<file path="config.mk">
export PLATFORM = asap7
export DESIGN_NAME = mult8_seq_ctrl_flat
export DESIGN_NICKNAME = d
export VERILOG_FILES = /design/src/rtl/mult8_seq_ctrl_pkg.sv /design/src/rtl/mult8_seq_ctrl_if.sv /design/src/rtl/mult8_seq_ctrl_mult4x4.sv /design/src/rtl/mult8_seq_ctrl.sv /design/src/flat_wrapper.sv
export SDC_FILE = /design/constraint.sdc
export NUM_CORES = 1
export LEC_CHECK = 0
export BUFFER_PORTS_ARGS = -buffer_cell BUFx2_ASAP7_75t_R
export CAP_MARGIN = 20
export CORE_MARGIN = 0.5
export CORE_UTILIZATION = 55
export CORNER = BC
export DETAILED_ROUTE_END_ITERATION = 16
export GPL_ROUTABILITY_DRIVEN = 0
export PLACE_DENSITY = 0.86
export SYNTH_ARGS = -nofsm -noshare
export SYNTH_HDL_FRONTEND = slang
export SYNTH_SLANG_ARGS = --single-unit
export TNS_END_PERCENT = 5
</file>
<file path="constraint.sdc">
# times in ps, capacitances in fF
create_clock -name clk -period 869 [get_ports clk]
set_clock_uncertainty 20 [all_clocks]
set_input_delay 43.45 -clock clk [delete_from_list [all_inputs] [get_ports clk]]
set_output_delay 43.45 -clock clk [all_outputs]
set_load 5 [all_outputs]
</file>
<file path="src/rtl/mult8_seq_ctrl_pkg.sv">
// Shared types and helpers for the sequenced 8x8 multiplier.
// Optional feature macro: MULT_SEQ_ZERO_SKIP_EN (zero-nibble state skipping).
package mult_seq_pkg;

  localparam int NIBBLE_W = 4;
  localparam int PP_W     = 8;
  localparam int RES_W    = 16;

  typedef enum logic [2:0] {
    IDLE = 3'd0,
    LL   = 3'd1,
    LH   = 3'd2,
    HL   = 3'd3,
    HH   = 3'd4,
    DONE = 3'd5
  } state_t;

  // Bit i set means partial-product state i must run (0=LL, 1=LH, 2=HL, 3=HH).
  function automatic logic [3:0] pp_run_mask(input logic [7:0] a, input logic [7:0] b);
    logic al_nz, ah_nz, bl_nz, bh_nz;
    al_nz = (a[3:0] != 4'd0);
    ah_nz = (a[7:4] != 4'd0);
    bl_nz = (b[3:0] != 4'd0);
    bh_nz = (b[7:4] != 4'd0);
    return {ah_nz & bh_nz, ah_nz & bl_nz, al_nz & bh_nz, al_nz & bl_nz};
  endfunction

  // First state after cur (in the fixed LL->LH->HL->HH order) whose run bit is set, else DONE.
  function automatic state_t next_pp_state(input state_t cur, input logic [3:0] run);
    state_t nxt;
    int     cur_idx;
    case (cur)
      LL:      cur_idx = 0;
      LH:      cur_idx = 1;
      HL:      cur_idx = 2;
      HH:      cur_idx = 3;
      default: cur_idx = -1;
    endcase
    nxt = DONE;
    if (run[3] && (cur_idx < 3)) nxt = HH;
    if (run[2] && (cur_idx < 2)) nxt = HL;
    if (run[1] && (cur_idx < 1)) nxt = LH;
    if (run[0] && (cur_idx < 0)) nxt = LL;
    return nxt;
  endfunction

  // Exact recombination: the cross terms are summed at 9 bits so no carry is lost.
  function automatic logic [RES_W-1:0] combine_pp(input logic [PP_W-1:0] pp_ll,
                                                  input logic [PP_W-1:0] pp_lh,
                                                  input logic [PP_W-1:0] pp_hl,
                                                  input logic [PP_W-1:0] pp_hh);
    logic [PP_W:0] mid;
    mid = {1'b0, pp_lh} + {1'b0, pp_hl};
    return {8'd0, pp_ll} + {3'd0, mid, 4'd0} + {pp_hh, 8'd0};
  endfunction

endpackage

</file>
<file path="src/rtl/mult8_seq_ctrl_if.sv">
// Operand/result handshake bundle for mult8_seq_ctrl.
// Handshake rule: a transfer happens on a rising clock edge where both valid
// and ready are high; ready never depends combinationally on valid.
interface mult8_seq_ctrl_if;
  import mult_seq_pkg::*;

  logic              in_valid;
  logic              in_ready;
  logic [7:0]        a;
  logic [7:0]        b;
  logic              out_valid;
  logic              out_ready;
  logic [RES_W-1:0]  result;
  logic              busy;
  state_t            state_dbg;

  modport master (
    output in_valid, a, b, out_ready,
    input  in_ready, out_valid, result, busy, state_dbg
  );

  modport slave (
    input  in_valid, a, b, out_ready,
    output in_ready, out_valid, result, busy, state_dbg
  );

endinterface

</file>
<file path="src/rtl/mult8_seq_ctrl_mult4x4.sv">
// Combinational unsigned 4x4 -> 8 multiplier shared by all partial-product states.
module mult4x4
  import mult_seq_pkg::*;
(
  input  logic [NIBBLE_W-1:0] x,
  input  logic [NIBBLE_W-1:0] y,
  output logic [PP_W-1:0]     p
);

  assign p = {4'd0, x} * {4'd0, y};

endmodule

</file>
<file path="src/rtl/mult8_seq_ctrl.sv">
// Sequenced 8x8 unsigned multiplier: one 4x4 multiplier reused over the
// LL, LH, HL, HH states, then recombined into a 16-bit product.
// Optional feature macro: MULT_SEQ_ZERO_SKIP_EN skips partial products whose
// nibble pair contains a zero (and goes straight to DONE for a zero operand).
module mult8_seq_ctrl
  import mult_seq_pkg::*;
(
  input  logic             clk,
  input  logic             rst,
  mult8_seq_ctrl_if.slave  bus
);

  state_t             state_q, state_d;
  logic [7:0]         a_q, a_d;
  logic [7:0]         b_q, b_d;
  logic [PP_W-1:0]    pp_ll_q, pp_ll_d;
  logic [PP_W-1:0]    pp_lh_q, pp_lh_d;
  logic [PP_W-1:0]    pp_hl_q, pp_hl_d;
  logic [PP_W-1:0]    pp_hh_q, pp_hh_d;
  logic [3:0]         run_q, run_d;
  logic [RES_W-1:0]   result_q, result_d;
  logic               in_ready_q, in_ready_d;
  logic               out_valid_q, out_valid_d;
  logic               busy_q, busy_d;

  logic [NIBBLE_W-1:0] mul_x, mul_y;
  logic [PP_W-1:0]     mul_p;
  logic [3:0]          run_new;

  // Route the nibble pair selected by the current state into the shared multiplier.
  always_comb begin
    mul_x = '0;
    mul_y = '0;
    case (state_q)
      LL:      begin mul_x = a_q[3:0]; mul_y = b_q[3:0]; end
      LH:      begin mul_x = a_q[3:0]; mul_y = b_q[7:4]; end
      HL:      begin mul_x = a_q[7:4]; mul_y = b_q[3:0]; end
      HH:      begin mul_x = a_q[7:4]; mul_y = b_q[7:4]; end
      default: begin mul_x = '0;       mul_y = '0;       end
    endcase
  end

  mult4x4 u_mult4x4 (
    .x (mul_x),
    .y (mul_y),
    .p (mul_p)
  );

  // Next-state, operand capture, partial-product capture and result recombination.
  always_comb begin
    state_d     = state_q;
    a_d         = a_q;
    b_d         = b_q;
    pp_ll_d     = pp_ll_q;
    pp_lh_d     = pp_lh_q;
    pp_hl_d     = pp_hl_q;
    pp_hh_d     = pp_hh_q;
    run_d       = run_q;
    result_d    = result_q;
`ifdef MULT_SEQ_ZERO_SKIP_EN
    run_new     = pp_run_mask(bus.a, bus.b);
`else
    run_new     = 4'b1111;
`endif

    case (state_q)
      IDLE: begin
        if (bus.in_valid && in_ready_q) begin
          a_d     = bus.a;
          b_d     = bus.b;
          // Clearing every pp here leaves skipped products at zero.
          pp_ll_d = '0;
          pp_lh_d = '0;
          pp_hl_d = '0;
          pp_hh_d = '0;
          run_d   = run_new;
          state_d = next_pp_state(IDLE, run_new);
          if (state_d == DONE) result_d = '0;
        end
      end
      LL, LH, HL, HH: begin
        case (state_q)
          LL:      pp_ll_d = mul_p;
          LH:      pp_lh_d = mul_p;
          HL:      pp_hl_d = mul_p;
          default: pp_hh_d = mul_p;
        endcase
        state_d = next_pp_state(state_q, run_q);
        if (state_d == DONE) result_d = combine_pp(pp_ll_d, pp_lh_d, pp_hl_d, pp_hh_d);
      end
      DONE: begin
        if (bus.out_ready) state_d = IDLE;
      end
      default: begin
        state_d = IDLE;
      end
    endcase

    // Status outputs are registered from the next state so they track state_q exactly.
    in_ready_d  = (state_d == IDLE);
    out_valid_d = (state_d == DONE);
    busy_d      = (state_d != IDLE);
  end

  // Single state register for the FSM and its datapath; async reset clears everything.
  always_ff @(posedge clk or posedge rst) begin
    if (rst) begin
      state_q     <= IDLE;
      a_q         <= '0;
      b_q         <= '0;
      pp_ll_q     <= '0;
      pp_lh_q     <= '0;
      pp_hl_q     <= '0;
      pp_hh_q     <= '0;
      run_q       <= '0;
      result_q    <= '0;
      in_ready_q  <= 1'b1;
      out_valid_q <= 1'b0;
      busy_q      <= 1'b0;
    end else begin
      state_q     <= state_d;
      a_q         <= a_d;
      b_q         <= b_d;
      pp_ll_q     <= pp_ll_d;
      pp_lh_q     <= pp_lh_d;
      pp_hl_q     <= pp_hl_d;
      pp_hh_q     <= pp_hh_d;
      run_q       <= run_d;
      result_q    <= result_d;
      in_ready_q  <= in_ready_d;
      out_valid_q <= out_valid_d;
      busy_q      <= busy_d;
    end
  end

  assign bus.in_ready  = in_ready_q;
  assign bus.out_valid = out_valid_q;
  assign bus.result    = result_q;
  assign bus.busy      = busy_q;
  assign bus.state_dbg = state_q;

endmodule

</file>
<file path="src/flat_wrapper.sv">
// flat-port wrapper written by rule: the top's interface ports become plain ports
module mult8_seq_ctrl_flat import mult_seq_pkg::*;
  (clk, rst, bus_in_valid, bus_a, bus_b, bus_out_ready, bus_in_ready, bus_out_valid, bus_result, bus_busy, bus_state_dbg);
  mult8_seq_ctrl_if bus_i ();
  input  logic clk;
  input  logic rst;
  input wire logic [$bits(bus_i.in_valid)-1:0] bus_in_valid;
  input wire logic [$bits(bus_i.a)-1:0] bus_a;
  input wire logic [$bits(bus_i.b)-1:0] bus_b;
  input wire logic [$bits(bus_i.out_ready)-1:0] bus_out_ready;
  output wire logic [$bits(bus_i.in_ready)-1:0] bus_in_ready;
  output wire logic [$bits(bus_i.out_valid)-1:0] bus_out_valid;
  output wire logic [$bits(bus_i.result)-1:0] bus_result;
  output wire logic [$bits(bus_i.busy)-1:0] bus_busy;
  output wire logic [$bits(bus_i.state_dbg)-1:0] bus_state_dbg;
  assign bus_i.in_valid = bus_in_valid;
  assign bus_i.a = bus_a;
  assign bus_i.b = bus_b;
  assign bus_i.out_ready = bus_out_ready;
  assign bus_in_ready = bus_i.in_ready;
  assign bus_out_valid = bus_i.out_valid;
  assign bus_result = bus_i.result;
  assign bus_busy = bus_i.busy;
  assign bus_state_dbg = bus_i.state_dbg;
  mult8_seq_ctrl u_core (.clk(clk), .rst(rst), .bus(bus_i));
endmodule
</file>
==> PnR_summary.wiki, run 1 <==
{| class="wikitable"
! Metric !! Value
|-
| Most repeated library cell on the critical path || FAx1_ASAP7_75t_R
|-
| Arr. time, crit path || 842 ps
|-
| Async set-or-reset flop fraction in the synthesized netlist || 100%
|-
| Number of antenna cells inserted || 0
|-
| Port Buf Inserts || 41
|-
| Initial core utilization || between 50% and 60%
|-
| Die Span X || 13.0 um
|-
| Unrepaired setup endpoints after global routing || no
|-
| Final max-slew violation count || 0
|-
| Post-synthesis cell type count || 48
|-
| Number of vias after detailed routing || 5945
|-
| Standard cell area after detailed placement || 85.9 um2
|-
| Total number of nets in the final design || ~740
|-
| Post_cts resized || 0
|-
| Status || finished, final reports clean
|-
| Capturing element type of the critical path || flop
|-
| Flops & latches, synth || 71
|-
| Mapped Area || 79.3 um2
|-
| Worst slew margin relative to its limit || 31.0%
|-
| M3 routed wirelength || 845 um
|-
| Clock net sink count || 71
|-
| Worst hold path class || input pin to flop
|-
| Maximum fanout along the worst path || 12
|-
| Max cap viols || 0
|-
| Post-route clock period utilization || 94.3%
|-
| Wire length of the first global-routing pass || 2.56 mm
|-
| Number of buffers created by CTS || 9
|-
| Critical path start-end classification || flop to flop
|-
| Antenna-violating nets left || 0
|-
| Detailed-route wire length per cell || roughly 2.0 um
|-
| Setup violation total in the final timing report || 0
|-
| Final hold violations || 0
|-
| Achievable frequency || 1.22 GHz
|-
| Die outline area || 169 um2
|-
| Maximum cell stage delay along the critical path || 76 ps
|-
| TritonCTS clock tree || done
|-
| Area of the placeable core || 142 um2
|-
| Ratio of cells with drive above 1 in the final layout || 36.6%
|-
| Leftover overflow at the end of global routing || 0
|-
| Total Routing Usage GR || around an eighth
|-
| Vias in the first global route || 5348
|-
| H-tree levels || 3
|-
| Slew at the pin closest to its max-slew limit || 221 ps
|-
| Data required time of the worst path || 891 ps
|-
| Setup crit start kind || flop
|-
| Mean cell area of the mapped netlist || 0.137 um2
|-
| Cell family with most CP delay || adder cells
|-
| Height of the die || ~13 um
|-
| Initial DRC count || 137
|-
| Final min period || 820 ps
|-
| Total wirelength of the detailed-routed design || 1.59 mm
|-
| Io pins || 42
|-
| Clk Tree Root Cell || BUFx4_ASAP7_75t_R
|-
| Routed wl M4 || between 150 and 200 um
|-
| Buffer and inverter count on the worst path || 6
|-
| Vias per std cell || ~7.4
|-
| Cell with the biggest individual delay on the critical path || DFFASRHQNx1_ASAP7_75t_R
|-
| Maximum count of clock buffers along a single path || 2
|-
| Sum of negative setup slack || 0 ps
|-
| Leading register cell type out of synthesis || DFFASRHQNx1_ASAP7_75t_R
|-
| Synth warn || 1
|-
| Pin count of the biggest net entering global routing || 72
|-
| Routed M2 length || 547 um
|-
| Clock slew seen by the registers of the worst setup and hold paths || 17 ps
|-
| Total iterations of the first detailed-routing run || 4
|-
| Area added between synthesis and finish || 14.1%
|-
| Layout Cell Area excl Fill || 90.5 um2
|-
| Final routed DRC violation total || 0
|-
| Instance count of the mapped netlist || 577
|-
| Insertion delay of the later-clocked pin in the worst-skew pair || 47 ps
|-
| Standard-cell row count || 44
|-
| Total half-perimeter wirelength after legalization and detailed placement || 1.17 mm
|-
| Share of synthesized area occupied by flip-flops and latches || about 34%
|}
==> cells in the mapped netlist (2+ instances only) <==
cell type                count  share of area, %
DFFASRHQNx1_ASAP7_75t_R     71                34
INVx1_ASAP7_75t_R           54               3.0
AO21x1_ASAP7_75t_R          44               4.9
AND2x2_ASAP7_75t_R          42               4.6
OA21x2_ASAP7_75t_R          41               5.3
NAND2x1_ASAP7_75t_R         40               4.4
BUFx2_ASAP7_75t_R           24               2.2
OR3x1_ASAP7_75t_R           23               2.5
NOR2x1_ASAP7_75t_R          19               2.1
AND3x1_ASAP7_75t_R          15               1.7
OA211x2_ASAP7_75t_R         15               2.2
OR2x2_ASAP7_75t_R           15               1.7
AOI21x1_ASAP7_75t_R         14               2.1
XNOR2x2_ASAP7_75t_R         14               2.8
FAx1_ASAP7_75t_R            13               3.3
OAI21x1_ASAP7_75t_R         13               1.9
OAI22x1_ASAP7_75t_R         13               2.4
AND4x1_ASAP7_75t_R          11               1.4
AO22x1_ASAP7_75t_R          10               1.7
OR4x1_ASAP7_75t_R            8               1.0
XNOR2x1_ASAP7_75t_R          7               1.5
AO221x1_ASAP7_75t_R          6               1.1
MAJx2_ASAP7_75t_R            6              0.99
AOI221x1_ASAP7_75t_R         5               1.3
BUFx3_ASAP7_75t_R            5              0.55
XOR2x2_ASAP7_75t_R           5               1.0
BUFx6f_ASAP7_75t_R           4              0.74
NOR3x1_ASAP7_75t_R           4              0.81
OA31x2_ASAP7_75t_R           4               1.1
AND2x4_ASAP7_75t_R           3              0.55
AO222x2_ASAP7_75t_R          3              0.66
AO32x1_ASAP7_75t_R           3              0.44
AOI211x1_ASAP7_75t_R         3              0.66
OR5x1_ASAP7_75t_R            3              0.44
AND5x1_ASAP7_75t_R           2              0.29
AO31x2_ASAP7_75t_R           2              0.59
OA22x2_ASAP7_75t_R           2              0.37
==> state kept, by name (all words and copies together), names as in the netlist, 3 cells and up <==
register and flops:
u_core.a_q 8, u_core.b_q 8, u_core.bus.result 16, u_core.bus.state_dbg 3, u_core.pp_hh_q 8, u_core.pp_hl_q 8
u_core.pp_lh_q 8, u_core.pp_ll_q 8
==> cell type report <==
cell class	count	area, um2
clock buffer	14	1.55
clock inverter	2	0.160
fill	677	51.3
inverter	56	2.51
multi-input combinational	416	47.1
sequential	71	26.9
tap	88	2.57
tie	71	3.11
timing repair buffer	85	6.60
==> stage by stage <==
| step | worst slack [ps] | hold slack, ps | utilization (%) | instances |
|---|---|---|---|---|
| global placement | 47.5 | 17.2 | 60.6 | 752 |
| detailed placement | 30.2 | 17.8 | 60.6 | 752 |
| CTS | 23.6 | 0.0931 | 62.7 | 785 |
| floorplan | 64.9 | 16.1 | - | 647 |
| global route | 23.1 | -0.0122 | 63.8 | 803 |
| finish | 49.3 | 2.73 | 63.8 | 803 |
==> cells in the final DEF, fill, tap and decap left out, drive strengths merged, types with 2 or more instances in the layout <==
| cell | count |
|---|---|
| BUF | 99 |
| DFFASRHQN | 71 |
| TIEHI | 71 |
| INV | 58 |
| AO21 | 45 |
| AND2 | 45 |
| OA21 | 41 |
| NAND2 | 40 |
| OR3 | 23 |
| XNOR2 | 21 |
| NOR2 | 19 |
| OR2 | 15 |
| OA211 | 15 |
| AND3 | 15 |
| AOI21 | 14 |
| OAI22 | 13 |
| OAI21 | 13 |
| FA | 13 |
| AND4 | 11 |
| AO22 | 11 |
| OR4 | 9 |
| MAJ | 6 |
| AO221 | 6 |
| XOR2 | 5 |
| AOI221 | 5 |
| NOR3 | 4 |
| OA31 | 4 |
| AO32 | 3 |
| AO222 | 3 |
| AOI211 | 3 |
| OR5 | 3 |
| AO31 | 2 |
| OA22 | 2 |
| AND5 | 2 |
==> path summary, 6_finish.rpt <==
path	startpoint	endpoint	slack, ps	cells after the start
setup reg to reg	u_core.bus.state_dbg[1]	u_core.bus.result[15]	49	27
hold reg to reg	u_core.pp_ll_q[0]	u_core.pp_ll_q[0]	18	1
hold / removal	bus_a[2]	u_core.a_q[2]	3	3
min in group asynchronous	rst	u_core.run_q[0]	9	3
max in group asynchronous	rst	u_core.pp_ll_q[1]	751	4
setup / recovery	u_core.bus.state_dbg[1]	u_core.bus.result[15]	49	27
==> metal layers <==
| layer | vias up | track usage (%) |
|---|---|---|
| M4 | 45 | 2.48 |
| M3 | 435 | 24.8 |
| M2 | 3277 | 28.0 |
| M7 | - | 0 |
| M6 | 0 | 0 |
| M5 | 2 | 2.89 |
| M1 | 2186 | - |
==> logic make-up (layout without fill, tap and decap cells) <==
family	after synthesis	count (layout)	share of synthesized area (%)
adders and majority gates	19	19	4.34
DFF	71	71	33.9
and+or+nand+nor	187	187	21.9
buffers and inverters	89	157	6.64
AOI/OAI and AO/OA	184	184	27.8
xor gates and xnor gates	26	26	5.39
other	1	71	0.0552
==> worst register-to-register path: cells and delay by family (launching register included) <==
family	cells	stage delay, ps
DFF	1	76
and+or+nand+nor	7	150
buffers and inverters	6	109
adders and majority gates	8	307
AOI/OAI and AO/OA	6	153
==> what timing repair did <==
action | 4_1_cts | 5_1_grt
hold buffers | 17 | 15
setup buffers | 0 | 2
endpoints found under the setup margin | 0 | 1
endpoints found under the hold margin | 16 | 28
Power of run 1 is left out: the tool's default activity adds up to more than one toggle a clock period on the data nets, which glitch-free logic cannot reach.
==> inputs of run 2 (changes only) <==
--- a/config.mk
+++ b/config.mk
@@ -12,7 +12,7 @@
 export CORNER = BC
 export DETAILED_ROUTE_END_ITERATION = 16
 export GPL_ROUTABILITY_DRIVEN = 0
-export PLACE_DENSITY = 0.86
+export PLACE_DENSITY = 0.75
 export SYNTH_ARGS = -nofsm -noshare
 export SYNTH_HDL_FRONTEND = slang
 export SYNTH_SLANG_ARGS = --single-unit
==> constraint.sdc (replaced) <==
# times in ps, capacitances in fF
create_clock -name clk -period 869 [get_ports clk]
set_clock_uncertainty 20 [all_clocks]
set_input_delay 43.45 -clock clk [delete_from_list [all_inputs] [get_ports clk]]
set_output_delay 43.45 -clock clk [all_outputs]
set_load 10 [all_outputs]
==> PnR_summary.wiki, run 2 (synthesized netlist as in run 1, its figures left out) <==
{| class="wikitable"
! Metric !! Value
|-
| Leading cell type in the layout, fill and taps excluded || BUFx2_ASAP7_75t_R
|-
| Post_cts resized || 0 (unchanged)
|-
| Number of vias after detailed routing || 5794 (-2.5%)
|-
| Worst reg-to-reg setup slack || 36 ps (-13 ps)
|-
| Unrepaired setup endpoints after global routing || no
|-
| Port Buf Inserts || 41 (unchanged)
|-
| Setup violation total in the final timing report || 0 (unchanged)
|-
| Final hold violations || 0 (unchanged)
|-
| Routed wl M4 || 144 um (-14%)
|-
| Initial core utilization || 55.9% (unchanged)
|-
| Count of cells along the worst register-to-register path || 27 (unchanged)
|-
| Max cap viols || 0 (unchanged)
|-
| Launch point of the worst reg-to-reg path || u_core.bus.state_dbg[1]
|-
| Vias in the first global route || 5288 (-1.1%)
|-
| Initial DRC count || 178 (+30%)
|-
| Slew at the pin closest to its max-slew limit || 213 ps (-7.86 ps)
|-
| Io pins || 42 (unchanged)
|-
| Critical path start-end classification || flop to flop
|-
| Post-route clock period utilization || 95.8% (+1.5 points)
|-
| Setup crit start kind || flop
|-
| Vias per std cell || 7.23 (-2.3%)
|-
| Routed M2 length || 567 um (+3.7%)
|-
| TritonCTS clock tree || done
|-
| Max FFs per register || 16 (unchanged)
|-
| Most repeated library cell on the critical path || FAx1_ASAP7_75t_R
|-
| Worst slew margin relative to its limit || 33.4% (+2.5 points)
|-
| Most frequent cells in the layout || BUFx2_ASAP7_75t_R, DFFASRHQNx1_ASAP7_75t_R, TIEHIx1_ASAP7_75t_R
|-
| Area of the placeable core || 142 um2 (unchanged)
|-
| Data required time of the worst path || 892 ps (about the same)
|-
| Ratio of cells with drive above 1 in the final layout || 36.5% (-0.18 points)
|-
| Leftover overflow at the end of global routing || 0 (unchanged)
|-
| Arr. time, crit path || 855 ps (+14 ps)
|-
| Maximum cell stage delay along the critical path || 76 ps (about the same)
|-
| Total wirelength of the detailed-routed design || 1.56 mm (-2.1%)
|-
| Die Span X || 13.0 um (unchanged)
|-
| Clock slew seen by the registers of the worst setup and hold paths || 17 ps (about the same)
|-
| Capturing element type of the critical path || flop
|-
| Maximum fanout along the worst path || 12 (unchanged)
|-
| Number of antenna cells inserted || 0 (unchanged)
|-
| Capturing point of the worst reg2reg path || u_core.bus.result[15]
|-
| Standard-cell row count || 44 (unchanged)
|-
| Worst hold path class || input pin to asynchronous set/reset pin
|-
| Clock net sink count || 71 (unchanged)
|-
| Number of buffers created by CTS || 9 (unchanged)
|-
| Wire length of the first global-routing pass || 2.53 mm (-1.3%)
|-
| Clk Tree Root Cell || BUFx4_ASAP7_75t_R
|-
| Die outline area || 169 um2 (unchanged)
|-
| Total number of nets in the final design || 741 (-0.27%)
|-
| Cell with the biggest individual delay on the critical path || DFFASRHQNx1_ASAP7_75t_R
|-
| Area added between synthesis and finish || 14.0%
|-
| Total iterations of the first detailed-routing run || 4 (unchanged)
|-
| Total Routing Usage GR || 11.8% (-0.13 points)
|-
| Final min period || 833 ps (+13.0 ps)
|-
| M3 routed wirelength || 821 um (-2.8%)
|-
| H-tree levels || 3 (unchanged)
|-
| Sum of negative setup slack || 0 ps (unchanged)
|-
| Achievable frequency || 1.20 GHz (-1.6%)
|-
| Maximum count of clock buffers along a single path || 2 (unchanged)
|-
| # fillers || 712 (+5.2%)
|-
| Height of the die || 13.0 um (unchanged)
|-
| Detailed-route wire length per cell || 1.95 um (-1.8%)
|-
| Final routed DRC violation total || 0 (unchanged)
|-
| Antenna-violating nets left || 0 (unchanged)
|-
| Insertion delay of the later-clocked pin in the worst-skew pair || 48 ps (about the same)
|-
| Final max-slew violation count || 0 (unchanged)
|-
| Pin count of the biggest net entering global routing || 72 (unchanged)
|-
| Status || finished, final reports clean
|-
| Total half-perimeter wirelength after legalization and detailed placement || 1.17 mm (-0.32%)
|}
run 2: changes by cell type in the layout (fill, tap and decap cells not counted):
cell and change:
BUFx12_ASAP7_75t_R +1, BUFx2_ASAP7_75t_R -1, BUFx3_ASAP7_75t_R -1, BUFx8_ASAP7_75t_R -1
INVx3_ASAP7_75t_R +1, INVx4_ASAP7_75t_R -1
run 2: repair_timing:
item / CTS / global route
setup buffers: 0 / 2
endpoints found under the hold margin: 16 / 4
hold buffers: 27 / 4
setup endpoints to repair: 0 / 3
run 2: cell type report:
type	count	area, um2	share of cell area, %
inverters	56	2.51	2.78
tie cells	71	3.11	3.44
repair buffers	83	6.44	7.13
clock inverters	2	0.146	0.161
multi-input cells	416	47.1	52.1
well taps	88	2.57	2.84
clock buffers	14	1.60	1.77
flip-flops and latches	71	26.9	29.8
run 2: worst max-delay path by stage:
| stage | startpoint | to | slack [ps] | cells past startpoint |
|---|---|---|---|---|
| final | u_core.bus.state_dbg[1] | u_core.bus.result[15] | 36 | 27 |
| after global routing | u_core.bus.state_dbg[1] | u_core.bus.result[15] | 8 | 27 |
| after CTS | u_core.bus.state_dbg[1] | u_core.bus.result[15] | 18 | 27 |
| after detailed placement | u_core.bus.state_dbg[1] | u_core.bus.result[15] | 21 | 27 |
| after global placement | u_core.bus.state_dbg[1] | u_core.bus.result[15] | 46 | 27 |
| after floorplan | u_core.bus.state_dbg[0] | u_core.bus.result[15] | 65 | 28 |
run 2: metal layers:
layer | track usage, % | vias up | share of wire, %
M6 | 0 | 0 | 0
M1 | - | 2184 | -
M2 | 27.1 | 3253 | 36
M5 | 2.94 | 0 | 1.8
M4 | 2.72 | 25 | 9.2
M3 | 24.8 | 332 | 53
M7 | 0 | - | 0
run 2: worst max-delay path, delay by kind of cell (launching register included):
family,cells,cell delay [ps]
adders and majority gates,8,310
AOI/OAI and AO/OA,6,155
and+or+nand+nor,7,154
buffers and inverters,6,107
DFF,1,76
run 2: stage by stage:
| step | worst slack (ps) | instances | hold slack, ps | util, % | area, um2 |
|---|---|---|---|---|---|
| after floorplan | 64.9 | 647 | 16.1 | - | 82.4 |
| after global placement | 45.8 | 751 | 17.2 | 60.6 | 85.9 |
| after detailed placement | 21.3 | 751 | 17.7 | 60.6 | 85.9 |
| after CTS | 18.0 | 794 | 0.000278 | 63.2 | 89.6 |
| after global routing | 7.94 | 801 | 0.515 | 63.7 | 90.4 |
| final | 36.2 | 801 | 0.774 | 63.7 | 90.4 |
Power of run 2 is left out for the same reason.
==> inputs of run 3 (changes only) <==
--- a/config.mk
+++ b/config.mk
@@ -5,7 +5,7 @@
 export SDC_FILE = /design/constraint.sdc
 export NUM_CORES = 1
 export LEC_CHECK = 0
-export BUFFER_PORTS_ARGS = -buffer_cell BUFx2_ASAP7_75t_R
+export BUFFER_PORTS_ARGS = -buffer_cell BUFx4_ASAP7_75t_R
 export CAP_MARGIN = 20
 export CORE_MARGIN = 0.5
 export CORE_UTILIZATION = 55
==> PnR_summary.wiki, run 3 (synthesized netlist as in run 1, its figures left out) <==
{| class="wikitable"
! Metric !! Value
|-
| Launch point of the critical path || u_core.bus.state_dbg[1]
|-
| Initial core utilization || 55.9% (unchanged)
|-
| Min-Delay Path Depth || 3
|-
| Slew at the pin closest to its max-slew limit || 217 ps (+4.13 ps)
|-
| Final hold violations || 0 (unchanged)
|-
| Most frequent cells in the layout || DFFASRHQNx1_ASAP7_75t_R, TIEHIx1_ASAP7_75t_R, INVx1_ASAP7_75t_R
|-
| Height of the die || 13.0 um (unchanged)
|-
| Ratio of cells with drive above 1 in the final layout || 35.4% (-1.1 points)
|-
| Standard-cell row count || 44 (unchanged)
|-
| Data required time of the worst path || 892 ps (about the same)
|-
| Io pins || 42 (unchanged)
|-
| Area of the placeable core || 142 um2 (unchanged)
|-
| H-tree levels || 3 (unchanged)
|-
| # fillers || 746 (+4.8%)
|-
| Launch point of the worst reg-to-reg path || u_core.bus.state_dbg[1]
|-
| Maximum fanout along the worst path || 12 (unchanged)
|-
| Uppermost signal routing layer after detailed routing || M5
|-
| Most repeated library cell on the critical path || FAx1_ASAP7_75t_R
|-
| Final min period || 810 ps (-22.6 ps)
|-
| Die Span X || 13.0 um (unchanged)
|-
| M3 routed wirelength || 796 um (-3.0%)
|-
| Total wirelength of the detailed-routed design || 1.57 mm (+0.58%)
|-
| Wire length of the first global-routing pass || 2.53 mm (+0.16%)
|-
| Setup violation total in the final timing report || 0 (unchanged)
|-
| Final routed DRC violation total || 0 (unchanged)
|-
| Critical path start-end classification || flop to flop
|-
| Vias per std cell || 7.35 (+1.6%)
|-
| Unrepaired setup endpoints after global routing || no
|-
| Pin count of the biggest net entering global routing || 72 (unchanged)
|-
| Total half-perimeter wirelength after legalization and detailed placement || 1.15 mm (-1.1%)
|-
| Worst hold path class || input pin to flop
|-
| Total Routing Usage GR || 11.8% (about the same)
|-
| Total iterations of the first detailed-routing run || 4 (unchanged)
|-
| Status || finished, final reports clean
|-
| Initial DRC count || 122 (-31%)
|-
| Detailed-route wire length per cell || 1.99 um (+2.1%)
|-
| Vias in the first global route || 5207 (-1.5%)
|-
| Insertion delay of the later-clocked pin in the worst-skew pair || 48 ps (about the same)
|-
| Max cap viols || 0 (unchanged)
|-
| Setup crit start kind || flop
|-
| Arr. time, crit path || 833 ps (-22 ps)
|-
| Maximum cell stage delay along the critical path || 61 ps (-15 ps)
|-
| Routed M2 length || 612 um (+7.9%)
|-
| Clock net sink count || 71 (unchanged)
|-
| Total number of nets in the final design || 729 (-1.6%)
|-
| Area added between synthesis and finish || 14.4%
|-
| Worst slew margin relative to its limit || 32.1% (-1.3 points)
|-
| Number of antenna cells inserted || 0 (unchanged)
|-
| Leftover overflow at the end of global routing || 0 (unchanged)
|-
| Capturing element type of the critical path || flop
|-
| Max FFs per register || 16 (unchanged)
|-
| Final max-slew violation count || 0 (unchanged)
|-
| Clk Tree Root Cell || BUFx4_ASAP7_75t_R
|-
| Hold Crit Start || bus_a[3]
|-
| Count of cells along the worst register-to-register path || 27 (unchanged)
|-
| TritonCTS clock tree || done
|-
| Die outline area || 169 um2 (unchanged)
|-
| Post_cts resized || 0 (unchanged)
|-
| Number of buffers created by CTS || 9 (unchanged)
|-
| Achievable frequency || 1.23 GHz (+2.8%)
|-
| Clock slew seen by the registers of the worst setup and hold paths || 18 ps (+2 ps)
|-
| Sum of negative setup slack || 0 ps (unchanged)
|-
| Cell with the biggest individual delay on the critical path || DFFASRHQNx1_ASAP7_75t_R
|-
| Routed wl M4 || 135 um (-6.3%)
|-
| Post-route clock period utilization || 93.2% (-2.6 points)
|-
| Maximum count of clock buffers along a single path || 2 (unchanged)
|-
| Port Buf Inserts || 41 (unchanged)
|-
| Antenna-violating nets left || 0 (unchanged)
|-
| Number of vias after detailed routing || 5800 (+0.10%)
|}
==> run 3: changes by cell type in the layout (fill, tap and decap cells not counted), sizes merged <==
cell	previous run	this run
BUF	97	83
INV	58	60
==> run 3: path summary, 6_finish.rpt <==
kind	to	slack (ps)
setup / recovery	u_core.bus.result[15]	59
hold / removal	u_core.a_q[3]	4
setup reg to reg	u_core.bus.result[15]	59
hold reg to reg	u_core.pp_ll_q[2]	18
max in group asynchronous	u_core.a_q[4]	731
min in group asynchronous	u_core.bus.busy	12
==> run 3: through the flow <==
| step | util [%] | cells | instance area, um2 | worst slack [ps] | hold slack (ps) |
|---|---|---|---|---|---|
| global placement | 61.3 | 750 | 87.0 | 31.2 | 17.3 |
| floorplan | - | 647 | 82.4 | 64.9 | 16.1 |
| finish | 64.0 | 789 | 90.7 | 58.8 | 4.49 |
| detailed placement | 61.3 | 750 | 87.0 | 16.2 | 17.8 |
| global route | 64.0 | 789 | 90.7 | 28.6 | 2.56 |
| CTS | 63.4 | 782 | 89.9 | 12.2 | 3.77 |
==> run 3: metal layers <==
metal  GRT usage [%]  up-vias
M1                 -     2157
M6                 0        0
M5              2.77        0
M2              28.5     3308
M3              23.9      314
M7                 0        -
M4              2.48       21
==> run 3: area by class of cell <==
cell class | count | area, um2 | area share (%)
clock buffer | 12 | 1.40 | 1.54
clock inverter | 4 | 0.335 | 0.370
inverter | 56 | 2.51 | 2.76
multi-input combinational | 416 | 47.1 | 51.9
sequential | 71 | 26.9 | 29.7
tap | 88 | 2.57 | 2.83
tie | 71 | 3.11 | 3.42
timing repair buffer | 71 | 6.79 | 7.49
==> run 3: timing repair <==
item	4_1_cts	5_1_grt
endpoints found under the setup margin	0	4
hold buffers	16	1
setup buffers	0	5
hold endpoints to repair	16	5
==> run 3: worst max-delay path, delay by kind of cell, from the launching register on <==
family	cells	cell delay, ps
fa+ha+maj	8	304
compound gates	6	156
simple gates	7	151
buf+inv	6	107
flops	1	61
Power of run 3 is left out for the same reason.
